===== src/rtl/gb_dma_pkg.sv =====
// Shared definitions for the OAM DMA engine: FSM states, transfer length and
// the echo-RAM fold applied to the source page.
package gb_dma_pkg;

  typedef enum logic [1:0] {
    ST_IDLE  = 2'd0,
    ST_DELAY = 2'd1,
    ST_XFER  = 2'd2
  } dma_state_t;

  localparam int unsigned OAM_LEN_DEFAULT = 32'd160;
  localparam logic [7:0]  ECHO_BASE       = 8'hE0;
  localparam logic [7:0]  ECHO_OFFSET     = 8'h20;

  // Echo pages E0..FF alias work RAM, so they are folded down by 0x20.
  function automatic logic [7:0] src_effective(input logic [7:0] src);
    logic [7:0] eff;
    if (src >= ECHO_BASE) begin
      eff = src - ECHO_OFFSET;
    end else begin
      eff = src;
    end
    return eff;
  endfunction

endpackage


===== src/rtl/oam_dma.sv =====
// OAM DMA engine: copies OAM_LEN bytes from page {src,00} into OAM, one byte
// per machine cycle, after a one-cycle start-up delay.
module oam_dma
  import gb_dma_pkg::*;
#(
  parameter int unsigned OAM_LEN = OAM_LEN_DEFAULT
) (
  input  logic        clk,
  input  logic        rst,
  input  logic        ce,
  input  logic        reg_we,
  input  logic [7:0]  reg_din,
  output logic [7:0]  reg_dout,
  output logic [15:0] rd_addr,
  output logic        rd_en,
  input  logic [7:0]  rd_data,
  output logic [7:0]  oam_addr,
  output logic [7:0]  oam_dout,
  output logic        oam_we,
  output logic        busy
);

  localparam logic [7:0] LAST_IDX = 8'(OAM_LEN - 32'd1);

  dma_state_t state_r;
  logic [7:0] src_r;
  logic [7:0] idx_r;
  logic [7:0] src_eff_s;
  logic       issue_s;

  assign src_eff_s = src_effective(src_r);
  // A CPU write on the same clk as ce wins, so that ce never issues a read.
  assign issue_s   = ce && !reg_we && (state_r == ST_XFER);

  // Control FSM, read issue and OAM write-back pipeline.
  always_ff @(posedge clk) begin
    if (rst) begin
      state_r  <= ST_IDLE;
      src_r    <= 8'h00;
      idx_r    <= 8'h00;
      reg_dout <= 8'h00;
      rd_addr  <= 16'h0000;
      rd_en    <= 1'b0;
      oam_addr <= 8'h00;
      oam_dout <= 8'h00;
      oam_we   <= 1'b0;
      busy     <= 1'b0;
    end else begin
      rd_en  <= issue_s;
      // The write-back of a read in flight always completes, even across a restart.
      oam_we <= rd_en;
      if (rd_en) begin
        oam_addr <= rd_addr[7:0];
        oam_dout <= rd_data;
      end
      if (issue_s) begin
        rd_addr <= {src_eff_s, idx_r};
      end

      if (reg_we) begin
        reg_dout <= reg_din;
        src_r    <= reg_din;
        idx_r    <= 8'h00;
        state_r  <= ST_DELAY;
        busy     <= 1'b1;
      end else begin
        case (state_r)
          ST_IDLE: begin
            // Reached one clk after the final read, i.e. with its oam_we.
            busy <= 1'b0;
          end
          ST_DELAY: begin
            busy <= 1'b1;
            if (ce) begin
              state_r <= ST_XFER;
            end
          end
          ST_XFER: begin
            busy <= 1'b1;
            if (ce) begin
              if (idx_r == LAST_IDX) begin
                state_r <= ST_IDLE;
                idx_r   <= 8'h00;
              end else begin
                idx_r <= idx_r + 8'd1;
              end
            end
          end
          default: begin
            state_r <= ST_IDLE;
            idx_r   <= 8'h00;
            busy    <= 1'b0;
          end
        endcase
      end
    end
  end

endmodule


===== config.mk =====
export PLATFORM = ihp-sg13g2
export DESIGN_NAME = oam_dma
export DESIGN_NICKNAME = d
export VERILOG_FILES = /design/src/rtl/gb_dma_pkg.sv /design/src/rtl/oam_dma.sv
export SDC_FILE = /design/constraint.sdc
export NUM_CORES = 1
export LEC_CHECK = 0
export BUFFER_PORTS_ARGS = -buffer_cell sg13g2_buf_2
export CELL_PAD_IN_SITES_DETAIL_PLACEMENT = 1
export CELL_PAD_IN_SITES_GLOBAL_PLACEMENT = 1
export CORE_ASPECT_RATIO = 1.1
export CORE_MARGIN = 25
export CORE_UTILIZATION = 35
export DETAILED_ROUTE_END_ITERATION = 7
export PLACE_DENSITY_LB_ADDON = 0.1
export SYNTH_ARGS = -nofsm -noshare
export SYNTH_HDL_FRONTEND = slang
export SYNTH_SLANG_ARGS = --single-unit

===== constraint.sdc =====
create_clock -name clk -period 1.5 [get_ports clk]
set_input_delay 0.225 -clock clk [delete_from_list [all_inputs] [get_ports clk]]
set_output_delay 0.225 -clock clk [all_outputs]
set_load 0.02 [all_outputs]

Yosys cells after proc, flatten, opt, wreduce, memory -nomap -nowiden
Index checks and enable logic that the tools add are counted.
- word-level logic and storage cells: 46
- bits in registers: 53
- input bits: 20
- output and inout bits: 43
- reduce and logical (&&, ||, !) cells: 10
- equality and inequality tests: 10
- multiplexer cells: 11
- order comparisons: 1
- bitwise logic cells: 2
- add/sub/neg operators: 2
- operators with widths (operator ; number):
    $mux 8 ; 3
    $pmux 8 s2 ; 1
    $add 8x1->8 const B ; 1
    $eq 8x8->1 const B ; 1
    $ge 8x8->1 const B ; 1
    $reduce_and 4->1 ; 2
    $sub 8x6->8 const B ; 1
    $mux 2 ; 3
    $ne 2x2->1 const B ; 3
    $ne 3x3->1 const B ; 2
    $pmux 2 s3 ; 1
    $reduce_or 2->1 ; 3
    $mux 1 ; 3
    $ne 3x2->1 const B ; 1
    $eq 2x1->1 const B ; 1
    $eq 2x2->1 const B ; 1
    $logic_and 1x1->1 ; 2
    $logic_not 2->1 ; 1
    $ne 2x1->1 const B ; 1
    $not 1->1 ; 2
    $reduce_and 2->1 ; 1
    $logic_not 1->1 ; 1

Longest topological paths before layout
Gate-level depths: netlist (run 1).
- depth in word-level cells: 5
- mapped depth: 6
- gate-level depth less buffers: 4

Worst setup path after synthesis (run 1)
No wires, ideal clock.
- kind: reg-to-reg
- from: reg state_r[0]
- to: reg rd_addr[5]
- data required time: 1.369 ns
- setup time: 0.131 ns
- arrival time: 0.795 ns
- slack: 0.573 ns
- stages on the path, launching flop included: 7
- clock period less this slack: 0.927 ns
- buffers on the path: 2
- path through: dfrbpq_1 > nand3b_1 > or2_1 > buf_4 > buf_8 > nand2_1 > a21oi_2
- cells in the longest elaborated chain, start to end: 2
- RTL lines (element ; line ; source):
    from (decl) ; oam_dma.sv:25 ; dma_state_t state_r;
    from (signal assigned) ; oam_dma.sv:38 ; state_r <= ST_IDLE;
    from (signal assigned) ; oam_dma.sv:64 ; state_r <= ST_DELAY;
    from (signal assigned) ; oam_dma.sv:75 ; state_r <= ST_XFER;
    $eq 2x2->1 ; oam_dma.sv:33 ; assign issue_s = ce && !reg_we && (state_r == ST_XFER);
    $logic_and 1x1->1 ; oam_dma.sv:33 ;
    to (signal assigned) ; oam_dma.sv:57 ; rd_addr <= {src_eff_s, idx_r};
    to (decl) ; oam_dma.sv:14 ; output logic [15:0] rd_addr,
No other way between the ends.
A chain may end at the register's enable or synchronous reset.

Final worst setup path (run 1)
- from: reg state_r[0]
- to: reg rd_addr[13]
Same word-level chain as after synthesis.

==> results of run 1 <==
worst min path at each step:
stage	start	end	slack (ns)	depth (start not counted)
after detailed placement	oam_addr[2]	oam_addr[2]	0.30	2
final	reg_din[0]	src_r[0]	0.16	3
after global placement	oam_addr[7]	oam_addr[7]	0.29	2
after floorplan	src_r[2]	rd_addr[10]	0.28	2
after CTS	reg_din[6]	src_r[6]	0.15	3
after global routing	rd_data[7]	oam_dout[7]	0.14	3
routing by layer:
metal,vias up,wire [um]
Metal1,1051,-
Metal2,772,4710
Metal3,0,3730
Metal4,0,0
Metal5,-,0
through the flow:
stage          hold WS, ns  instances  power (mW)  worst slack [ns]
2_1_floorplan        0.283        303        2.02             0.573
3_3_place_gp         0.289        364        2.05             0.352
3_5_place_dp         0.299        364        2.06             0.308
4_1_cts              0.147        376        2.59             0.381
5_1_grt              0.140        376        2.65             0.276
6_report             0.163        376        2.55             0.387
state kept, by name, indices dropped and copies added, names as in the netlist:
| signal | flops |
|---|---|
| busy | 1 |
| idx_r | 8 |
| oam_addr | 8 |
| oam_dout | 8 |
| oam_we | 1 |
| rd_addr | 16 |
| rd_en | 1 |
| src_r | 8 |
| state_r | 2 |
final cells by class:
type	instances	area (um2)
repair buffers	82	709
fillers	856	6590
clock buffers	9	131
inverters	6	32.7
multi-input cells	170	1570
tie cells	53	385
clock inverters	3	16.3
flip-flops and latches	53	2600
synthesized netlist by cell type, drive strengths merged:
cell type  count  area share
nand2         57        0.10
dfrbpq        53        0.59
a21oi         44        0.10
nand2b        24       0.050
buf           21       0.044
nor2          17       0.029
inv            6      0.0074
nor3           6       0.012
xnor2          6       0.020
nand4          3      0.0074
nor4           2      0.0050
o21ai          2      0.0041
or2            2      0.0041
a21o           1      0.0029
a221oi         1      0.0033
a22oi          1      0.0025
nand3          1      0.0021
nand3b         1      0.0029
nor2b          1      0.0021
or4            1      0.0033
tiehi          1      0.0017
cell families after synthesis:
group / Yosys count / share of synthesized area
AO/OA/AOI/OAI: 49 / 0.117
buffers and inverters: 27 / 0.0512
other: 1 / 0.00165
AND/OR/NAND/NOR: 115 / 0.220
flip-flops: 53 / 0.590
XOR/XNOR: 6 / 0.0198
power by group through the flow:
| stage | sequential (mW) | combinational [mW] | clock, mW |
|---|---|---|---|
| 2_1_floorplan | 1.96 | 0.0583 | 0 |
| 3_3_place_gp | 1.96 | 0.0968 | 0 |
| 3_5_place_dp | 1.96 | 0.0981 | 0 |
| 4_1_cts | 1.93 | 0.0982 | 0.562 |
| 5_1_grt | 1.93 | 0.110 | 0.613 |
| 6_report | 1.93 | 0.0968 | 0.526 |
critical path: stages, from the launching register on:
cell	delay, ns
dfrbpq_1	0.24
nand3b_1	0.23
nor2_2	0.09
buf_1	0.20
nand2_1	0.10
a221oi_1	0.12
==> impl_metrics.env, run 1 <==
export IMPL_critPathCapture="rd_addr[13]"
export IMPL_crit_start="state_r[0]"
export IMPL_dieArea_um2=26300
export IMPL_cp_start_kind="flop"
export IMPL_timing_fmax_mhz=899
export IMPL_ys_seq_elements=53
export IMPL_cp_arrival_ns=1.21
export IMPL_power_density_nw_per_um2=469
export IMPL_synthCells=251
export IMPL_rr_endpoint="rd_addr[13]"
export IMPL_n_antenna_cell=0
export IMPL_skew_ns=0.00517
export IMPL_reg2regPathDepth=5
export IMPL_portBuffers=62
export IMPL_finalHoldViolCount=0
export IMPL_final_period_utilization=0.742
export IMPL_clkTransAtPathRegs_ns=0.05
export IMPL_pin_count=63
export IMPL_wl_per_cell_um=22.4
export IMPL_period_needed_ns=1.11
export IMPL_cts_setup_buffers=0
export IMPL_layout_drive_gt1_share=0.250
export IMPL_rsz0062_at_grt="false"
export IMPL_cp_max_fo=7
export IMPL_drc=0
export IMPL_drtPass1Iterations=4
export IMPL_drtIter0Drc=58
export IMPL_antenna_found_initial=0
export IMPL_dpl_hpwl_um=6850
export IMPL_grt_pass1_wl_um=13400
export IMPL_netlist_area_um2=4400
export IMPL_metal3_usage=0.0718
export IMPL_vias_per_cell=4.85
export IMPL_gr_max_usage_layer="Metal2"
export IMPL_initial_core_util=0.366
export IMPL_final_nets=395
export IMPL_coreArea_um2=12000
export IMPL_mostFrequentLayoutCell="buf_2"
export IMPL_place_congestion=0.512
export IMPL_htreeDepth=3
export IMPL_rows=30
export IMPL_clock_sinks=53
export IMPL_track_usage=0.0457
export IMPL_die_width_um=157
export IMPL_r2r_slack_ns=0.39
export IMPL_power_frac_seq=0.756
export IMPL_slew_viol_final=0
export IMPL_syn_to_final_growth_pct=23.7
export IMPL_syn_area_per_cell_um2=17.5
export IMPL_finalSetupViolCount=0
export IMPL_cts_hold_repair_buffers=0
export IMPL_critPathKind="flop to flop"
export IMPL_cts_inserted_buffers=9
export IMPL_irDropWorstVdd_v=0.00539
export IMPL_p_sw_frac=0.144
export IMPL_worstSetupEndpointType="flop"
export IMPL_hold_class="input pin to flop"
export IMPL_combPwrFrac=0.038
export IMPL_tightest_slew_ns=0.314
export IMPL_relSlewSlack=0.875
export IMPL_yosysUniqueCellTypes=26
export IMPL_fin_area_um2=5440
export IMPL_cts_tree="built"
export IMPL_synth_seq_area_share=0.590
export IMPL_drv_cap=0
export IMPL_tns_ns=0
export IMPL_status="complete, no violations"
export IMPL_num_vias=1823
export IMPL_grt_pass1_vias=2094
export IMPL_postRouteAntennaNets=0
export IMPL_use_metal2=0.115
export IMPL_grt_overflow=0
export IMPL_cts_repair_resized=0
export IMPL_grt_max_degree=9
export IMPL_grtUsagemetal4=0
export IMPL_fin_util=0.452
export IMPL_clk_latency_ns=0.23
export IMPL_reg2reg_from="state_r[0]"
export IMPL_cts_root_buf="buf_4"
export IMPL_cp_required_ns=1.60
export IMPL_cts_buffer_depth=2
export IMPL_static_leakage_power_nw=396
export IMPL_tap_cells=0
export IMPL_dpl_instance_area_um2=5290
export IMPL_routed_wl_um=8440
export IMPL_p_int_mw=2.18
export IMPL_drv_fanout=0
export IMPL_final_cell_mix="buf_2 (63), dfrbpq_1 (53), tiehi (53)"
export IMPL_clock_power_share=0.206
export IMPL_p_switching_uw=368
export IMPL_synth_warning_count=1
export IMPL_die_h_um=168
No activity file was read; power rests on OpenSTA's default activity.
==> inputs of run 2 (changes only) <==
clock period = 1 ns   (was 1.5 ns; I/O delays follow)
==> run 2 against run 1 <==
Compared with the run above:
- die area did not move
- count of clock-buffer cells in the layout did not move
- clock skew barely moved
- routed wire length rose by 3.4%
- via count rose by 5.4%
- worst setup slack got worse by 0.30 ns
- register-to-register slack got worse by 0.30 ns
- sequential share of layout area fell by 0.39 points
- maximum frequency rose by 22%
- critical endpoint is now rd_addr[14]
- largest power group unchanged
==> impl_metrics.env, run 2 (synthesis results as in run 1) <==
export IMPL_cts_tree="built"
export IMPL_largest_reg_flops=16
export IMPL_clock_sinks=53
export IMPL_routed_wl_um=8720
export IMPL_place_congestion=0.513
export IMPL_cp_max_fo=7
export IMPL_rsz0062_at_grt="false"
export IMPL_dieArea_um2=26300
export IMPL_antenna_found_initial=0
export IMPL_die_width_um=157
export IMPL_portBuffers=62
export IMPL_relSlewSlack=0.877
export IMPL_grt_max_degree=9
export IMPL_tightest_slew_ns=0.308
export IMPL_power_frac_seq=0.753
export IMPL_tap_cells=0
export IMPL_cp_slowest_cell="dfrbpq_2"
export IMPL_irDropWorstVdd_v=0.00496
export IMPL_crit_chain="nand3b_1, nor2_2, buf_2, nand2_2, a21oi_2"
export IMPL_r2r_slack_ns=0.09
export IMPL_combPwrFrac=0.039
export IMPL_fillCellCount=870
export IMPL_die_h_um=168
export IMPL_coreArea_um2=12000
export IMPL_cts_repair_resized=0
export IMPL_postRouteAntennaNets=0
export IMPL_cts_hold_repair_buffers=0
export IMPL_cp_required_ns=1.11
export IMPL_fin_area_um2=5500
export IMPL_vias_per_cell=5.06
export IMPL_cts_root_buf="buf_4"
export IMPL_mostFrequentLayoutCell="buf_2"
export IMPL_static_leakage_power_nw=393
export IMPL_drc=0
export IMPL_cp_arrival_ns=1.03
export IMPL_period_needed_ns=0.914
export IMPL_cp_start_kind="flop"
export IMPL_power_density_nw_per_um2=700
export IMPL_clock_power_share=0.208
export IMPL_htreeDepth=3
export IMPL_critPathKind="flop to flop"
export IMPL_tns_ns=0
export IMPL_p_sw_frac=0.148
export IMPL_grt_overflow=0
export IMPL_initial_core_util=0.366
export IMPL_slew_viol_final=0
export IMPL_dpl_instance_area_um2=5350
export IMPL_num_vias=1922
export IMPL_n_antenna_cell=0
export IMPL_rows=30
export IMPL_wl_per_cell_um=23.0
export IMPL_grt_pass1_wl_um=13900
export IMPL_track_usage=0.0474
export IMPL_cts_inserted_buffers=9
export IMPL_status="complete, no violations"
export IMPL_worstSetupEndpointType="flop"
export IMPL_timing_fmax_mhz=1090
export IMPL_finalHoldViolCount=0
export IMPL_regArea_um2=2600
export IMPL_p_int_mw=3.28
export IMPL_hold_class="input pin to flop"
export IMPL_multiInputGateArea_um2=1570
export IMPL_final_period_utilization=0.914
export IMPL_drv_cap=0
export IMPL_regMostFlops="rd_addr"
export IMPL_final_nets=399
export IMPL_clkTransAtPathRegs_ns=0.05
export IMPL_drv_fanout=0
export IMPL_p_switching_uw=570
export IMPL_layout_drive_gt1_share=0.276
export IMPL_cts_setup_buffers=0
export IMPL_cts_buffer_depth=2
export IMPL_pin_count=63
export IMPL_drtPass1Iterations=4
export IMPL_crit_path_max_incr_delay_ns=0.22
export IMPL_finalSetupViolCount=0
export IMPL_fin_hold_ws_ns=0.0828
export IMPL_dpl_hpwl_um=6960
export IMPL_drtIter0Drc=44
export IMPL_grt_pass1_vias=2091
export IMPL_skew_ns=0.00515
export IMPL_clk_latency_ns=0.24
export IMPL_syn_to_final_growth_pct=25.0
export IMPL_final_cell_mix="buf_2 (68), tiehi (53), dfrbpq_1 (49)"
==> run 2: changes by cell type in the layout (fill, tap and decap cells not counted) <==
| cell | before | now |
|---|---|---|
| buf_2 | 63 | 68 |
| dfrbpq_1 | 53 | 49 |
| dfrbpq_2 | 0 | 4 |
| buf_1 | 19 | 16 |
| buf_4 | 9 | 11 |
==> run 2: area by class of cell <==
cell class | count | share of cell area
Sequential cell | 53 | 0.473
Multi-Input combinational cell | 170 | 0.285
Timing Repair Buffer | 86 | 0.139
Tie cell | 53 | 0.0699
Clock buffer | 9 | 0.0238
Inverter | 6 | 0.00594
Clock inverter | 3 | 0.00297
==> run 2: path summary, 6_finish.rpt <==
path / from / endpoint / cells after the start
setup / recovery: state_r[0] / rd_addr[14] / 5
hold reg to reg: oam_addr[6] / oam_addr[6] / 2
setup reg to reg: state_r[0] / rd_addr[14] / 5
hold / removal: reg_din[7] / src_r[7] / 3
==> run 2: through the flow <==
step / setup slack [ns] / power [mW] / std cells / util
6_report: 0.0858 / 3.85 / 380 / 0.457
2_1_floorplan: 0.0735 / 3.02 / 303 / -
3_3_place_gp: 0.0483 / 3.09 / 368 / 0.444
3_5_place_dp: 0.0453 / 3.09 / 368 / 0.444
5_1_grt: 0.00195 / 4.00 / 380 / 0.457
4_1_cts: 0.0423 / 3.90 / 380 / 0.457
==> run 2: critical path: cells and delay by family (launching register included) <==
kind,cells,cell delay (ns)
buffers and inverters,1,0.16
DFF,1,0.22
AOI/OAI and AO/OA,1,0.06
and+or+nand+nor,3,0.35
==> run 2: metal layers <==
metal / global-route usage / vias up / wire length (um)
Metal4: 0 / 0 / 0
Metal3: 0.0762 / 0 / 3960
Metal2: 0.117 / 858 / 4770
Metal5: 0 / - / 0
Metal1: - / 1064 / -
==> run 2: power groups by stage <==
| stage | Sequential (mW) | Clock (mW) | Combinational (mW) |
|---|---|---|---|
| 5_1_grt | 2.89 | 0.935 | 0.172 |
| 2_1_floorplan | 2.94 | 0 | 0.0875 |
| 3_3_place_gp | 2.94 | 0 | 0.149 |
| 3_5_place_dp | 2.94 | 0 | 0.151 |
| 6_report | 2.90 | 0.802 | 0.150 |
| 4_1_cts | 2.89 | 0.854 | 0.151 |
==> inputs of run 3 (changes only) <==
REMOVE_ABC_BUFFERS = 1   (was default)
==> run 3 against run 2 <==
Compared with the run above:
- hold slack hardly changed
- first-iteration DRC count is 2.3% higher
- register-to-register slack about the same
- non-clock buffer count rose by 10
- die area did not move
- clock power hardly changed
- total power is 0.14% higher
- sequential share of layout area shrank 0.89 points
- largest power group unchanged
- maximum frequency is 1.4% lower
- sequential cell count stayed put
- worst setup slack worse by 0.013 ns
==> impl_metrics.env, run 3 (synthesis results as in run 1) <==
export IMPL_cp_arrival_ns=1.04
export IMPL_status="complete, no violations"
export IMPL_largest_reg_flops=16
export IMPL_clock_sinks=53
export IMPL_slew_viol_final=0
export IMPL_fin_util=0.465
export IMPL_grt_pass1_wl_um=13900
export IMPL_die_width_um=157
export IMPL_dpl_hpwl_um=7130
export IMPL_cp_required_ns=1.11
export IMPL_place_congestion=0.520
export IMPL_finalWorstSetupSlack_ns=0.0727
export IMPL_cp_slowest_cell="dfrbpq_2"
export IMPL_track_usage=0.0480
export IMPL_n_antenna_cell=0
export IMPL_htreeDepth=3
export IMPL_hold_class="input pin to flop"
export IMPL_static_leakage_power_nw=391
export IMPL_drv_cap=0
export IMPL_finalHoldViolCount=0
export IMPL_finalSetupViolCount=0
export IMPL_critPathTopFamily="simple AND/OR/NAND/NOR gates"
export IMPL_drtIter0Drc=45
export IMPL_wl_per_cell_um=22.9
export IMPL_final_period_utilization=0.927
export IMPL_fillCellCount=849
export IMPL_initial_core_util=0.366
export IMPL_cts_inserted_buffers=9
export IMPL_relSlewSlack=0.916
export IMPL_cts_tree="built"
export IMPL_cts_root_buf="buf_4"
export IMPL_pre_cts_slack_ns=0.0304
export IMPL_syn_to_final_growth_pct=27.3
export IMPL_routed_wl_um=8930
export IMPL_coreArea_um2=12000
export IMPL_timing_fmax_mhz=1080
export IMPL_rows=30
export IMPL_layout_drive_gt1_share=0.272
export IMPL_grt_max_degree=9
export IMPL_drtPass1Iterations=4
export IMPL_cp_start_kind="flop"
export IMPL_tap_cells=0
export IMPL_tightest_slew_ns=0.210
export IMPL_dieArea_um2=26300
export IMPL_crit_path_max_incr_delay_ns=0.20
export IMPL_final_cell_mix="buf_2 (70), tiehi (53), dfrbpq_1 (51)"
export IMPL_postRouteAntennaNets=0
export IMPL_clk_latency_ns=0.24
export IMPL_dpl_instance_area_um2=5380
export IMPL_drc=0
export IMPL_grt_overflow=0
export IMPL_final_nets=409
export IMPL_vias_per_cell=4.84
export IMPL_cts_buffer_depth=2
export IMPL_num_vias=1886
export IMPL_cts_hold_repair_buffers=0
export IMPL_cp_max_fo=5
export IMPL_critPathKind="flop to flop"
export IMPL_crit_chain="nand3b_1, buf_2, nor2_2, buf_2, nand2_2, a21oi_2"
export IMPL_rsz0062_at_grt="false"
export IMPL_path_buf_inv=2
export IMPL_skew_ns=0.00498
export IMPL_mostFrequentLayoutCell="buf_2"
export IMPL_die_h_um=168
export IMPL_portBuffers=62
export IMPL_antenna_found_initial=0
export IMPL_fin_area_um2=5600
export IMPL_period_needed_ns=0.927
export IMPL_irDropWorstVdd_v=0.00304
export IMPL_worstSetupEndpointType="flop"
export IMPL_regMostFlops="rd_addr"
export IMPL_clkTransAtPathRegs_ns=0.05
export IMPL_pin_count=63
export IMPL_drv_fanout=0
export IMPL_crit_top_cell="buf_2"
export IMPL_grt_pass1_vias=2123
export IMPL_power_density_nw_per_um2=689
-- run 3: stage by stage --
stage / hold WS [ns] / TNS [ns] / power, mW / cells
4_1_cts: 0.0718 / 0 / 3.89 / 383
6_report: 0.0829 / 0 / 3.85 / 390
3_3_place_gp: 0.291 / 0 / 3.09 / 371
5_1_grt: 0.0609 / 0 / 4.00 / 390
2_1_floorplan: 0.200 / -0.0593 / 3.00 / 282
3_5_place_dp: 0.296 / 0 / 3.09 / 371
-- run 3: repair_timing --
action / CTS / global route
setup buffers: 0 / 7
resized for setup: 0 / 6
endpoints found under the setup margin: 0 / 18
-- run 3: cell type report --
type	count	area [um2]	share of cell area
flip-flops and latches	53	2600	0.465
inverters	6	32.7	0.00583
clock buffers	9	131	0.0233
repair buffers	96	864	0.154
clock inverters	3	16.3	0.00292
tie cells	53	385	0.0687
multi-input cells	170	1570	0.280
-- run 3: worst paths after layout --
check | start | to | slack, ns | cells after the start
worst max-delay path | state_r[0] | rd_addr[9] | 0.07 | 6
worst min-delay path | rd_data[4] | oam_dout[4] | 0.08 | 3
worst max register to register | state_r[0] | rd_addr[9] | 0.07 | 6
worst min register to register | rd_addr[2] | oam_addr[2] | 0.31 | 2
-- run 3: per-layer routing --
layer,vias up,part of all wire,global-route usage,routed length [um]
Metal5,-,0,0,0
Metal4,0,0.00090,0,8
Metal3,4,0.42,0.0738,3710
Metal1,1084,-,-,-
Metal2,798,0.58,0.123,5210
-- run 3: worst register-to-register path: cells and delay by family (launching register included) --
family / cells / stage delay, ns
AOI/OAI and AO/OA: 1 / 0.06
buffers and inverters: 2 / 0.24
DFF: 1 / 0.20
and+or+nand+nor: 3 / 0.30
-- run 3: power breakdown --
| group | internal [mW] | switching (mW) |
|---|---|---|
| Combinational | 0.0592 | 0.0989 |
| Sequential | 2.88 | 0.0123 |
| Clock | 0.341 | 0.461 |
